==> config.mk <==
export PLATFORM = ihp-sg13g2
export DESIGN_NAME = uart_tx_buffered
export DESIGN_NICKNAME = d
export VERILOG_FILES = /design/src/rtl/uart_tx_pkg.sv /design/src/rtl/uart_tx_fifo.sv /design/src/rtl/uart_tx_buffered.sv
export SDC_FILE = /design/constraint.sdc
export NUM_CORES = 1
export LEC_CHECK = 0
export BUFFER_PORTS_ARGS = -buffer_cell sg13g2_buf_2
export CORE_MARGIN = 20
export CORE_UTILIZATION = 40
export DETAILED_ROUTE_END_ITERATION = 12
export PLACE_DENSITY_LB_ADDON = 0.08
export SETUP_SLACK_MARGIN = 0.3
export SYNTH_ARGS = -nofsm -noshare
export SYNTH_HDL_FRONTEND = slang
export SYNTH_SLANG_ARGS = --single-unit
==> constraint.sdc <==
create_clock -name clk -period 1.9 [get_ports clk]
set_clock_uncertainty 0.05 [all_clocks]
set_input_delay 0.19 -clock clk [delete_from_list [all_inputs] [get_ports clk]]
set_output_delay 0.19 -clock clk [all_outputs]
set_load 0.005 [all_outputs]
==> src/rtl/uart_tx_pkg.sv <==
// Shared types and constants for the buffered UART transmitter.
package uart_tx_pkg;

  typedef enum logic [2:0] {
    IDLE,
    START,
    DATA,
    PARITY,
    STOP
  } state_e;

  localparam logic IDLE_LEVEL = 1'b1;

endpackage

==> src/rtl/uart_tx_fifo.sv <==
// Synchronous FIFO with first-word fall-through read; pushes while full and
// pops while empty are ignored.
module uart_tx_fifo #(
  parameter int WIDTH = 8,
  parameter int DEPTH = 4
) (
  input  logic                      clk,
  input  logic                      rst,
  input  logic                      push,
  input  logic                      pop,
  input  logic [WIDTH-1:0]          din,
  output logic [WIDTH-1:0]          dout,
  output logic                      full,
  output logic                      empty,
  output logic [$clog2(DEPTH):0]    level
);

  localparam int AW = $clog2(DEPTH);

  logic [WIDTH-1:0] mem [DEPTH];
  logic [AW-1:0]    wr_q, wr_d, rd_q, rd_d;
  logic [AW:0]      level_q, level_d;
  logic             do_push, do_pop;

  assign full    = (level_q == (AW+1)'(DEPTH));
  assign empty   = (level_q == '0);
  assign level   = level_q;
  assign dout    = mem[rd_q];
  assign do_push = push && !full;
  assign do_pop  = pop && !empty;

  always_comb begin
    wr_d    = wr_q;
    rd_d    = rd_q;
    level_d = level_q;
    if (do_push) wr_d = wr_q + AW'(1);
    if (do_pop)  rd_d = rd_q + AW'(1);
    case ({do_push, do_pop})
      2'b10:   level_d = level_q + (AW+1)'(1);
      2'b01:   level_d = level_q - (AW+1)'(1);
      default: level_d = level_q;
    endcase
  end

  always_ff @(posedge clk) begin
    if (rst) begin
      wr_q    <= '0;
      rd_q    <= '0;
      level_q <= '0;
    end else begin
      wr_q    <= wr_d;
      rd_q    <= rd_d;
      level_q <= level_d;
    end
  end

  // Storage needs no reset: the pointers and level define which entries are live.
  always_ff @(posedge clk) begin
    if (do_push) mem[wr_q] <= din;
  end

endmodule

==> src/rtl/uart_tx_buffered.sv <==
// FIFO-buffered UART transmitter, LSB first, runtime baud divisor.
// Define UART_TX_PARITY_EN to insert a parity bit after the data bits.
module uart_tx_buffered #(
  parameter int DATA_W     = 8,
  parameter int FIFO_DEPTH = 4,
  parameter int DIV_W      = 16,
  parameter int STOP_BITS  = 1,
  parameter int PARITY_ODD = 0
) (
  input  logic                          clk,
  input  logic                          rst,
  input  logic [DIV_W-1:0]              baud_div,
  input  logic                          s_valid,
  input  logic [DATA_W-1:0]             s_data,
  output logic                          s_ready,
  output logic                          tx,
  output logic                          busy,
  output logic [$clog2(FIFO_DEPTH):0]   fifo_level
);

  import uart_tx_pkg::*;

  localparam int CNT_W = $clog2(DATA_W + 1);

  state_e             state_q, state_d;
  logic [DIV_W-1:0]   div_q, div_d, timer_q, timer_d;
  logic [CNT_W-1:0]   bit_q, bit_d;
  logic [DATA_W-1:0]  sh_q, sh_d;
  logic               par_q, par_d, tx_q, tx_d;
  logic               fifo_pop, fifo_full, fifo_empty;
  logic [DATA_W-1:0]  fifo_dout;
  logic               bit_end, last_data, last_stop;

  uart_tx_fifo #(
    .WIDTH (DATA_W),
    .DEPTH (FIFO_DEPTH)
  ) u_fifo (
    .clk   (clk),
    .rst   (rst),
    .push  (s_valid),
    .pop   (fifo_pop),
    .din   (s_data),
    .dout  (fifo_dout),
    .full  (fifo_full),
    .empty (fifo_empty),
    .level (fifo_level)
  );

  assign s_ready   = !fifo_full;
  assign busy      = (state_q != IDLE);
  assign tx        = tx_q;
  assign bit_end   = (timer_q == div_q);
  assign last_data = (bit_q == CNT_W'(DATA_W - 1));
  assign last_stop = (bit_q == CNT_W'(STOP_BITS - 1));

  // Next-state logic; a pop loads the word and freezes the divisor for the frame.
  always_comb begin
    state_d  = state_q;
    bit_d    = bit_q;
    sh_d     = sh_q;
    div_d    = div_q;
    par_d    = par_q;
    fifo_pop = 1'b0;
    timer_d  = (state_q == IDLE || bit_end) ? '0 : timer_q + DIV_W'(1);

    case (state_q)
      IDLE: begin
        if (!fifo_empty) begin
          fifo_pop = 1'b1;
          state_d  = START;
        end
      end
      START: begin
        if (bit_end) state_d = DATA;
      end
      DATA: begin
        if (bit_end) begin
          if (last_data) begin
            bit_d = '0;
`ifdef UART_TX_PARITY_EN
            state_d = PARITY;
`else
            state_d = STOP;
`endif
          end else begin
            bit_d = bit_q + CNT_W'(1);
            sh_d  = sh_q >> 1;
          end
        end
      end
`ifdef UART_TX_PARITY_EN
      PARITY: begin
        if (bit_end) state_d = STOP;
      end
`endif
      STOP: begin
        if (bit_end) begin
          if (last_stop) begin
            bit_d = '0;
            if (!fifo_empty) begin
              fifo_pop = 1'b1;
              state_d  = START;
            end else begin
              state_d = IDLE;
            end
          end else begin
            bit_d = bit_q + CNT_W'(1);
          end
        end
      end
      default: state_d = IDLE;
    endcase

    if (fifo_pop) begin
      sh_d  = fifo_dout;
      div_d = baud_div;
      par_d = (^fifo_dout) ^ (PARITY_ODD != 0);
    end
  end

  // Line level is decoded from the next state so tx leaves a flop.
  always_comb begin
    tx_d = IDLE_LEVEL;
    case (state_d)
      START:   tx_d = ~IDLE_LEVEL;
      DATA:    tx_d = sh_d[0];
      PARITY:  tx_d = par_d;
      default: tx_d = IDLE_LEVEL;
    endcase
  end

  always_ff @(posedge clk) begin
    if (rst) begin
      state_q <= IDLE;
      timer_q <= '0;
      bit_q   <= '0;
      sh_q    <= '0;
      div_q   <= '0;
      par_q   <= 1'b0;
      tx_q    <= IDLE_LEVEL;
    end else begin
      state_q <= state_d;
      timer_q <= timer_d;
      bit_q   <= bit_d;
      sh_q    <= sh_d;
      div_q   <= div_d;
      par_q   <= par_d;
      tx_q    <= tx_d;
    end
  end

endmodule

After elaboration in Yosys (flattened, before gate mapping)
Memories as Yosys holds them, arrays and structs flattened. A register that Yosys moved wholly into a read port is not among the register bits.
Cells that the tools add are included.
{"block": "totals", "mem_bits_rw": 32, "input_bits": 27, "word_cells": 77, "memories": 1, "regBits": 56, "out_inout_bits": 6}
{"block": "classes", "n_reduce_logical": 17, "add_sub_neg": 6, "n_eq_ne": 14, "muxes": 28}
{"memory": "u_fifo.mem", "depth": 4, "word_bits": 8, "rd": 1, "rd_ports_with_merged_regs": 1, "write_ports": 1, "line_no": "uart_tx_fifo.sv:20", "source": "logic [WIDTH-1:0] mem [DEPTH];"}
{"operator": "two-way mux 8 bit", "count": 4}
{"operator": "two-way mux 3 bit", "count": 6}
{"operator": "adder 16 x 1 -> 16 bit (second input constant)", "count": 1}
{"operator": "== test 16 bit", "count": 1}
{"operator": "two-way mux 4 bit", "count": 4}
{"operator": "one-hot mux 3 bit (4 select lines)", "count": 1}
{"operator": "== test 3 x 2 -> 1 bit (second input constant)", "count": 3}
{"operator": "one-hot mux 4 bit (2 select lines)", "count": 1}
{"operator": "nonzero test 2 bit", "count": 4}
{"operator": "parity 8 bit", "count": 1}
{"operator": "two-way mux 1 bit", "count": 7}
{"operator": "== test 3 x 1 -> 1 bit (second input constant)", "count": 2}
{"operator": "== test 3 bit (second input constant)", "count": 2}
{"operator": "logical NOT 3 bit", "count": 2}
{"operator": "one-hot mux 3 bit (2 select lines)", "count": 1}
{"operator": "AND reduction 3 bit", "count": 2}
{"operator": "adder 2 x 1 -> 2 bit (second input constant)", "count": 2}
{"operator": "adder 4 x 1 -> 4 bit (second input constant)", "count": 1}
{"operator": "== test 4 x 3 -> 1 bit (second input constant)", "count": 1}
{"operator": "logical NOT 4 bit", "count": 1}
{"operator": "two-way mux 2 bit", "count": 2}
{"operator": "inequality test 2 bit (second input constant)", "count": 2}
{"operator": "adder 3 x 1 -> 3 bit (second input constant)", "count": 1}
{"operator": "one-hot mux 1 bit (3 select lines)", "count": 1}
{"operator": "other kinds (10)", "count": 12}

Logic depth before layout (Yosys ltp)
Gate-level depths: netlist of the first run.
{"block": "logic_depth", "word_depth": 8, "mapped_depth": 9}

By module
Synthesis of the first run repeated with hierarchy kept, for this count alone.
{"block": "unflattened", "cells_unflattened": 383, "hier_area_um2": 7996.0}
{"module": "uart_tx_buffered", "cells_each": 248, "instances": 1, "seq_area_each_um2": 2351.5, "area_per_inst_um2": 4535.9}
{"module": "uart_tx_fifo", "cells_each": 135, "instances": 1, "seq_area_each_um2": 2008.5, "area_per_inst_um2": 3460.1}

Worst setup path after synthesis of the first run
OpenSTA, ideal clock, no wires.
{"block": "synth_path", "path_type": "register -> register", "start": "reg bit_q[0]", "end": "reg u_fifo.level_q[1], in the netlist u_fifo.level[1]", "arrival_time_ns": 1.273, "setup_time_ns": 0.118, "stages_incl_launch_ff": 7, "path_buffers": 0, "t_required_ns": 1.732, "path_slack_ns": 0.459, "cell_sequence": "dfrbpq_1 -> or4_1 -> a221oi_1 -> inv_2 -> a21oi_2 -> mux2_1 -> mux2_1"}
{"block": "synth_via", "elab_chain_len": 7}
{"element": "start: declaration", "line_no": "uart_tx_buffered.sv:27", "source": "logic [CNT_W-1:0] bit_q, bit_d;"}
{"element": "start signal: assignment", "line_no": "uart_tx_buffered.sv:144", "source": "bit_q <= bit_d;"}
{"element": "logical NOT 4 bit (*)", "line_no": "uart_tx_buffered.sv:54", "source": "assign last_stop = (bit_q == CNT_W'(STOP_BITS - 1));"}
{"element": "two-way mux 1 bit (*)", "line_no": "uart_tx_buffered.sv:98", "source": "if (last_stop) begin"}
{"element": "two-way mux 1 bit (*)", "line_no": "uart_tx_buffered.sv:97", "source": "if (bit_end) begin"}
{"element": "one-hot mux 1 bit (2 select lines) (*)", "line_no": "uart_tx_buffered.sv:66", "source": "case (state_q)"}
{"element": "logical AND 1 bit (*)", "line_no": "uart_tx_fifo.sv:30", "source": "assign do_pop = pop && !empty;"}
{"element": "== test 2 x 1 -> 1 bit / == test 2 bit (equally long branches)", "line_no": "uart_tx_fifo.sv:38", "source": "case ({do_push, do_pop})"}
{"element": "one-hot mux 3 bit (2 select lines) / nonzero test 2 bit (equally long branches)"}
{"element": "end signal: assignment", "line_no": "uart_tx_fifo.sv:53", "source": "level_q <= level_d;"}
{"element": "end: declaration", "line_no": "uart_tx_fifo.sv:22", "source": "logic [AW:0] level_q, level_d;"}
Every way passes the cells marked *; elsewhere a longest branch is shown, timed or not.
A chain may end at the register's enable or synchronous reset.

Worst setup path in the final report of the first run
{"block": "layout_path", "start": "reg timer_q[2]", "end": "reg sh_q[6]"}
{"block": "layout_via", "elab_chain_len": 5}
{"element": "start: declaration", "line_no": "uart_tx_buffered.sv:26", "source": "logic [DIV_W-1:0] div_q, div_d, timer_q, timer_d;"}
{"element": "start signal: assignment", "line_no": "uart_tx_buffered.sv:143", "source": "timer_q <= timer_d;"}
{"element": "== test 16 bit (*)", "line_no": "uart_tx_buffered.sv:52", "source": "assign bit_end = (timer_q == div_q);"}
{"element": "two-way mux 1 bit", "line_no": "uart_tx_buffered.sv:97"}
{"element": "one-hot mux 1 bit (2 select lines)", "line_no": "uart_tx_buffered.sv:66"}
{"element": "inequality test 2 x 1 -> 1 bit (no source line) / nonzero test 2 bit (equally long branches)"}
{"element": "AND reduction 3 bit (no source line)"}
{"element": "end signal: assignment", "line_no": "uart_tx_buffered.sv:137", "source": "sh_q <= '0;"}
{"element": "end signal: assignment", "line_no": "uart_tx_buffered.sv:145", "source": "sh_q <= sh_d;"}
{"element": "end: declaration", "line_no": "uart_tx_buffered.sv:28", "source": "logic [DATA_W-1:0] sh_q, sh_d;"}
Marked as above.

==> results of run 1 <==
[power groups by stage]
| stage | Clock (mW) | Combinational, mW | Sequential, mW |
|---|---|---|---|
| 2_1_floorplan | 0 | 1.22 | 3.41 |
| 3_3_place_gp | 0 | 1.52 | 3.49 |
| 3_5_place_dp | 0 | 1.54 | 3.49 |
| 4_1_cts | 1.90 | 1.61 | 3.47 |
| 5_1_grt | 1.97 | 1.87 | 3.51 |
| 6_report | 1.86 | 1.69 | 3.47 |
[registers in the layout (all words and copies together) (netlist names), named ones only]
name and count:
timer_q 16, state_q 3, u_fifo.level 3, tx 1
u_fifo.rd_q 2, bit_q 4, u_fifo.mem 32, div_q 16
sh_q 8, u_fifo.wr_q 2
[layer usage]
metal   up-vias  GRT usage (%)  share of wire (%)
Metal5        -              0                  0
Metal4        0              0               0.59
Metal2     1361          14.19                 57
Metal3       27          8.956                 42
Metal1     1643              -                  -
[cell usage after synthesis, types with 2 or more instances]
cell type and count:
xor2_1 26, nor2b_1 2, a21oi_1 31, buf_8 2, and4_1 3, mux4_1 8, buf_1 13, xnor2_1 11
nor2_1 37, a22oi_1 8, and3_1 3, nand3_1 14, mux2_1 35, nand3b_1 5, buf_2 5, nand2_1 44
inv_1 7, dfrbpq_1 89, and2_1 2, or2_1 7, nor3_1 4, nor4_1 4, o21ai_1 7, nor3_2 2
nand4_1 5
[metrics by stage]
step                total power [mW]  setup WS, ns
CTS                            6.977        0.2941
global route                   7.353        0.2983
detailed placement             5.031        0.1999
floorplan                      4.629        0.4594
global placement               5.010        0.1827
finish                         7.014        0.4037
[cell type report]
| type | instances | area [um^2] | area share [%] |
|---|---|---|---|
| Inverter | 8 | 45.36 | 0.4668 |
| Tie cell | 89 | 645.9 | 6.647 |
| Clock buffer | 17 | 749.3 | 7.711 |
| Timing Repair Buffer | 73 | 685.8 | 7.058 |
| Clock inverter | 7 | 38.10 | 0.3921 |
| Multi-Input combinational cell | 266 | 3186 | 32.79 |
| Sequential cell | 89 | 4367 | 44.94 |
[timing repair]
action / 4_1_cts / 5_1_grt
setup endpoints to repair: 26 / 36
endpoints found under the hold margin: 2 / 2
pin swaps: 3 / 14
setup buffers: 4 / 9
hold buffers: 2 / 2
cloned: 0 / 0
resized for setup: 5 / 11
[cells by family (layout without fill, tap and decap cells)]
group | Yosys count | after routing | synth area share [%]
flip-flops | 89 | 89 | 56.24
XOR/XNOR | 37 | 37 | 6.927
multiplexers | 43 | 43 | 12.12
AO/OA/AOI/OAI | 49 | 49 | 6.104
AND/OR/NAND/NOR | 137 | 137 | 15.33
other | 1 | 89 | 0.09361
buffers and inverters | 29 | 105 | 3.183
[worst paths after layout]
path              cells past startpoint        end         start
setup / recovery                      8    sh_q[6]    timer_q[2]
hold / removal                        3  div_q[11]  baud_div[11]
setup reg to reg                      8    sh_q[6]    timer_q[2]
hold reg to reg                       2    sh_q[4]       sh_q[4]
[critical path, cell delays in order, from the launching register on]
cell and delay (ns):
dfrbpq_1 0.21, xor2_1 0.12, nor4_2 0.21, nand4_1 0.21, buf_2 0.16, buf_1 0.08
nor2_2 0.12, a22oi_1 0.11, a21oi_1 0.08
==> flow_summary.toml, run 1 <==
[cts]
cts_max_level = 4
cts-root-buf = "buf_8"
cts_buffer_depth = 2
cts_tree = "built"
cts.sinks = 89
clkSlewWorstSetupHoldPaths_ns = 0.03
insertion_delay_ns = 0.30
cts_buffers = 17

[grt]
antenna_found_initial = 0
grt_max_degree = 17
grt_overflow = 0
grt_pass1_wl_mm = 20.21
grt_use_total_pct = 5.641
grt_pass1_vias = 3174

[cells_and_area]
fin_cells = 549
insertedDiodeCount = 0
final_util_pct = 51.48
nets = 571
fill_cells = 1060
fin_area_mm2 = 0.009718
layout_common_cells = "tiehi (89), dfrbpq_1 (85), nand2_1 (44)"
final_common_cell = "tiehi"
drive_above_1_share_pct = 13.84
syn_to_final_growth_pct = 25.35

[critical_path]
endpoint_kind = "flop"
critical_path.max_fanout = 6
required_ns = 2.01
worst-setup-path-type = "reg -> reg"
crit_arrival_ns = 1.61
start_kind = "flop"
ff2ff_setup_slack_ns = 0.40

[route]
first_pass_iters = 4
wl_per_cell_um = 23.13
wl_metal2_mm = 7.241
metal3WireLength_mm = 5.384
drtIter0Drc = 112
wl_metal4_um = 75
antenna_left = 0
vias_per_cell = 5.521
drc_errors = 0
drt_wl_total_mm = 12.70
via_count = 3031

[timing]
hold_viol = 0
worst_pin_slew_ns = 0.4621
fmax_mhz = 668.3
slew_headroom_pct = 81.57
drv_fanout = 1
tns_ns = 0
whs_ns = 0.01592
setup_viol = 0
period_needed_ns = 1.496
period_share_pct = 78.75
slew_violations = 0
rsz0062_at_grt = "no"

[power]
power_density_mw_per_mm2 = 721.8
switching_share_pct = 23.56
p_comb_share_pct = 24.1
ir_drop_uv = 8777
clock_power_share_pct = 26.5
p_switching_mw = 1.652
leakage_nw = 627.4
intPower_mw = 5.361
seqPwrFrac_pct = 49.4

[logic_synthesis]
synth.distinct_cells = 36
ys_seq_area_share_pct = 56.24
synth_warnings = 1
ys_seq_elements = 89
synth_area_per_cell_um2 = 20.14
synthTopCellsByArea = "dfrbpq_1 (56%), mux2_1 (8.2%), xor2_1 (4.9%)"
synth.top_cell.area_share_pct = 56.24
syn_inst = 385
synthFlopType = "dfrbpq_1"
syn_area_mm2 = 0.007753
yosysTopAreaCell = "dfrbpq_1"

[placement]
globalplace.congestion = 0.4713
placed_cells = 508
placed_area_mm2 = 0.008689
dp.final_hpwl_mm = 9.208
io_buffers = 32

[die]
rows = 36
start_util_pct = 41.07
tapCellCount = 0
coreArea_mm2 = 0.01888
die_w_um = 179.2
die_h_um = 179.2
io_pins = 33
die_area_mm2 = 0.03212

[hold_path]
hp-class = "in -> reg"

[outcome]
status = "finished with violations"
violations = "max-fanout violations"

[run]
max_cap_viol_count = 0
Note: power is estimated with default switching activity, not from simulation.
==> inputs of run 2 (changes only) <==
==> constraint.sdc (replaced) <==
create_clock -name clk -period 1.4 [get_ports clk]
set_clock_uncertainty 0.05 [all_clocks]
set_input_delay 0.14 -clock clk [delete_from_list [all_inputs] [get_ports clk]]
set_output_delay 0.14 -clock clk [all_outputs]
set_load 0.005 [all_outputs]
==> run 2 against run 1 <==
Against the previous run:
- the flow still finishes with violations (max-fanout violations)
- sequential power up 35%
- register-to-register slack worse by 0.40 ns
- largest power group unchanged
- total power increased by 53%
- sequential share of layout area fell by 5.4 points
==> flow_summary.toml, run 2 (synthesis results as in run 1) <==
[critical_path]
r2r_cells = 9
worst-setup-path-type = "reg -> reg"
setup.worst_path.end = "sh_q[4]"
crit_arrival_ns = 1.51
ff2ff_setup_slack_ns = 0.004
start_kind = "flop"
critical_path.startpoint = "timer_q[10]"
required_ns = 1.52
critical_path.max_fanout = 8
endpoint_kind = "flop"
timing.rr.start = "timer_q[10]"
r2r_end = "sh_q[4]"

[cts]
clkSlewWorstSetupHoldPaths_ns = 0.03
cts_buffers = 17
cts_tree = "built"
cts_buffer_depth = 2
cts-root-buf = "buf_8"
cts.sinks = 89
cts_max_level = 4
insertion_delay_ns = 0.30

[power]
switching_share_pct = 23.68
p_switching_mw = 2.542
seqPwrFrac_pct = 43.6
p_comb_share_pct = 32.4
finalPower_mw = 10.73
intPower_mw = 8.192
clock_power_share_pct = 23.9
power_density_mw_per_mm2 = 963.7
ir_drop_uv = 22550
leakage_nw = 571.3

[die]
tapCellCount = 0
die_h_um = 179.2
rows = 36
coreArea_mm2 = 0.01888
io_pins = 33
die_area_mm2 = 0.03212
die_w_um = 179.2
start_util_pct = 41.07

[route]
wl_metal2_mm = 7.761
metal3WireLength_mm = 5.405
drc_errors = 0
drtIter0Drc = 101
wl_per_cell_um = 21.26
first_pass_iters = 4
drt_wl_total_mm = 13.23
via_count = 3185
vias_per_cell = 5.121
wl_metal4_um = 60
antenna_left = 0

[grt]
grt_max_degree = 17
grt_pass1_vias = 3431
antenna_found_initial = 0
grt_overflow = 0
grt_use_total_pct = 5.872
grt_pass1_wl_mm = 20.99

[run]
max_cap_viol_count = 0

[placement]
place_ws_ns = -0.07545
globalplace.congestion = 0.4698
dp.final_hpwl_mm = 9.480
io_buffers = 32
placed_cells = 534

[cells_and_area]
reg.largest.list = "u_fifo.mem: 32 flops, div_q: 16 flops, timer_q: 16 flops"
insertedDiodeCount = 0
final_common_cell = "tiehi"
layout_common_cells = "tiehi (89), dfrbpq_1 (67), buf_1 (59)"
nets = 639
syn_to_final_growth_pct = 43.67
drive_above_1_share_pct = 28.14
regMostFlops = "u_fifo.mem"
fin_cells = 622
largest_reg_flops = 32

[timing]
setup_ws_ns = 0.003877
slew_violations = 0
period_needed_ns = 1.396
rsz0062_at_grt = "yes"
drv_fanout = 1
period_share_pct = 99.72
hold_viol = 0
slew_headroom_pct = 89.59
fmax_mhz = 716.3
setup_viol = 0
worst_pin_slew_ns = 0.2611

[outcome]
status = "finished with violations"
violations = "max-fanout violations"

[hold_path]
hp-class = "in -> reg"
[run 2: final cells by class]
class | instances | area (um^2)
tie cells | 89 | 645.9
multi-input cells | 266 | 3444
flip-flops and latches | 89 | 4400
repair buffers | 141 | 1773
inverters | 8 | 52.62
fillers | 951 | 7738
clock inverters | 7 | 38.10
clock buffers | 22 | 785.6
[run 2: worst min-delay path by stage]
stage,from,end,slack (ns),cells past startpoint
4_1_cts,s_valid,u_fifo.level[2],0.12,4
5_1_grt,s_valid,u_fifo.level[2],0.13,4
6_report,s_valid,u_fifo.level[2],0.14,4
3_3_place_gp,sh_q[3],sh_q[3],0.24,2
3_5_place_dp,sh_q[2],sh_q[2],0.25,2
2_1_floorplan,rst,state_q[0],0.16,1
[run 2: metal layers]
metal	GRT usage (%)	part of all wire, %	up-vias
Metal2	15.47	59	1379
Metal3	8.780	41	17
Metal1	-	-	1789
Metal4	0	0.45	0
Metal5	0	0	-
[run 2: power groups by stage]
stage | clock network [mW] | logic [mW] | registers (mW)
3_5_place_dp | 0 | 2.44 | 4.73
5_1_grt | 2.73 | 3.75 | 4.73
6_report | 2.57 | 3.48 | 4.68
4_1_cts | 2.63 | 2.92 | 4.68
2_1_floorplan | 0 | 1.97 | 4.63
3_3_place_gp | 0 | 2.43 | 4.71
[run 2: through the flow]
step / hold WS (ns) / TNS (ns) / util [%] / cell area, um^2
floorplan: 0.1572 / -0.03159 / - / 8640
global placement: 0.2446 / -0.4448 / 48.33 / 9123
detailed placement: 0.2456 / -0.8410 / 48.33 / 9123
CTS: 0.1217 / -0.01201 / 56.65 / 10690
global route: 0.1273 / -1.417 / 59.01 / 11140
finish: 0.1407 / 0 / 59.01 / 11140
[run 2: timing repair]
| action | in CTS | in global routing |
|---|---|---|
| setup buffers | 24 | 10 |
| resized for setup | 31 | 54 |
| pin swaps | 23 | 28 |
| hold buffers | 25 | 0 |
| setup endpoints to repair | 88 | 89 |
| endpoints found under the hold margin | 38 | 0 |
[run 2: worst max-delay path, stage by stage, from the launching register on]
cell	delay, ns
dfrbpq_2	0.18
xor2_1	0.12
nor4_2	0.18
nand4_1	0.15
buf_4	0.12
a21oi_2	0.12
buf_8	0.13
buf_16	0.08
a22oi_1	0.05
a21oi_1	0.08
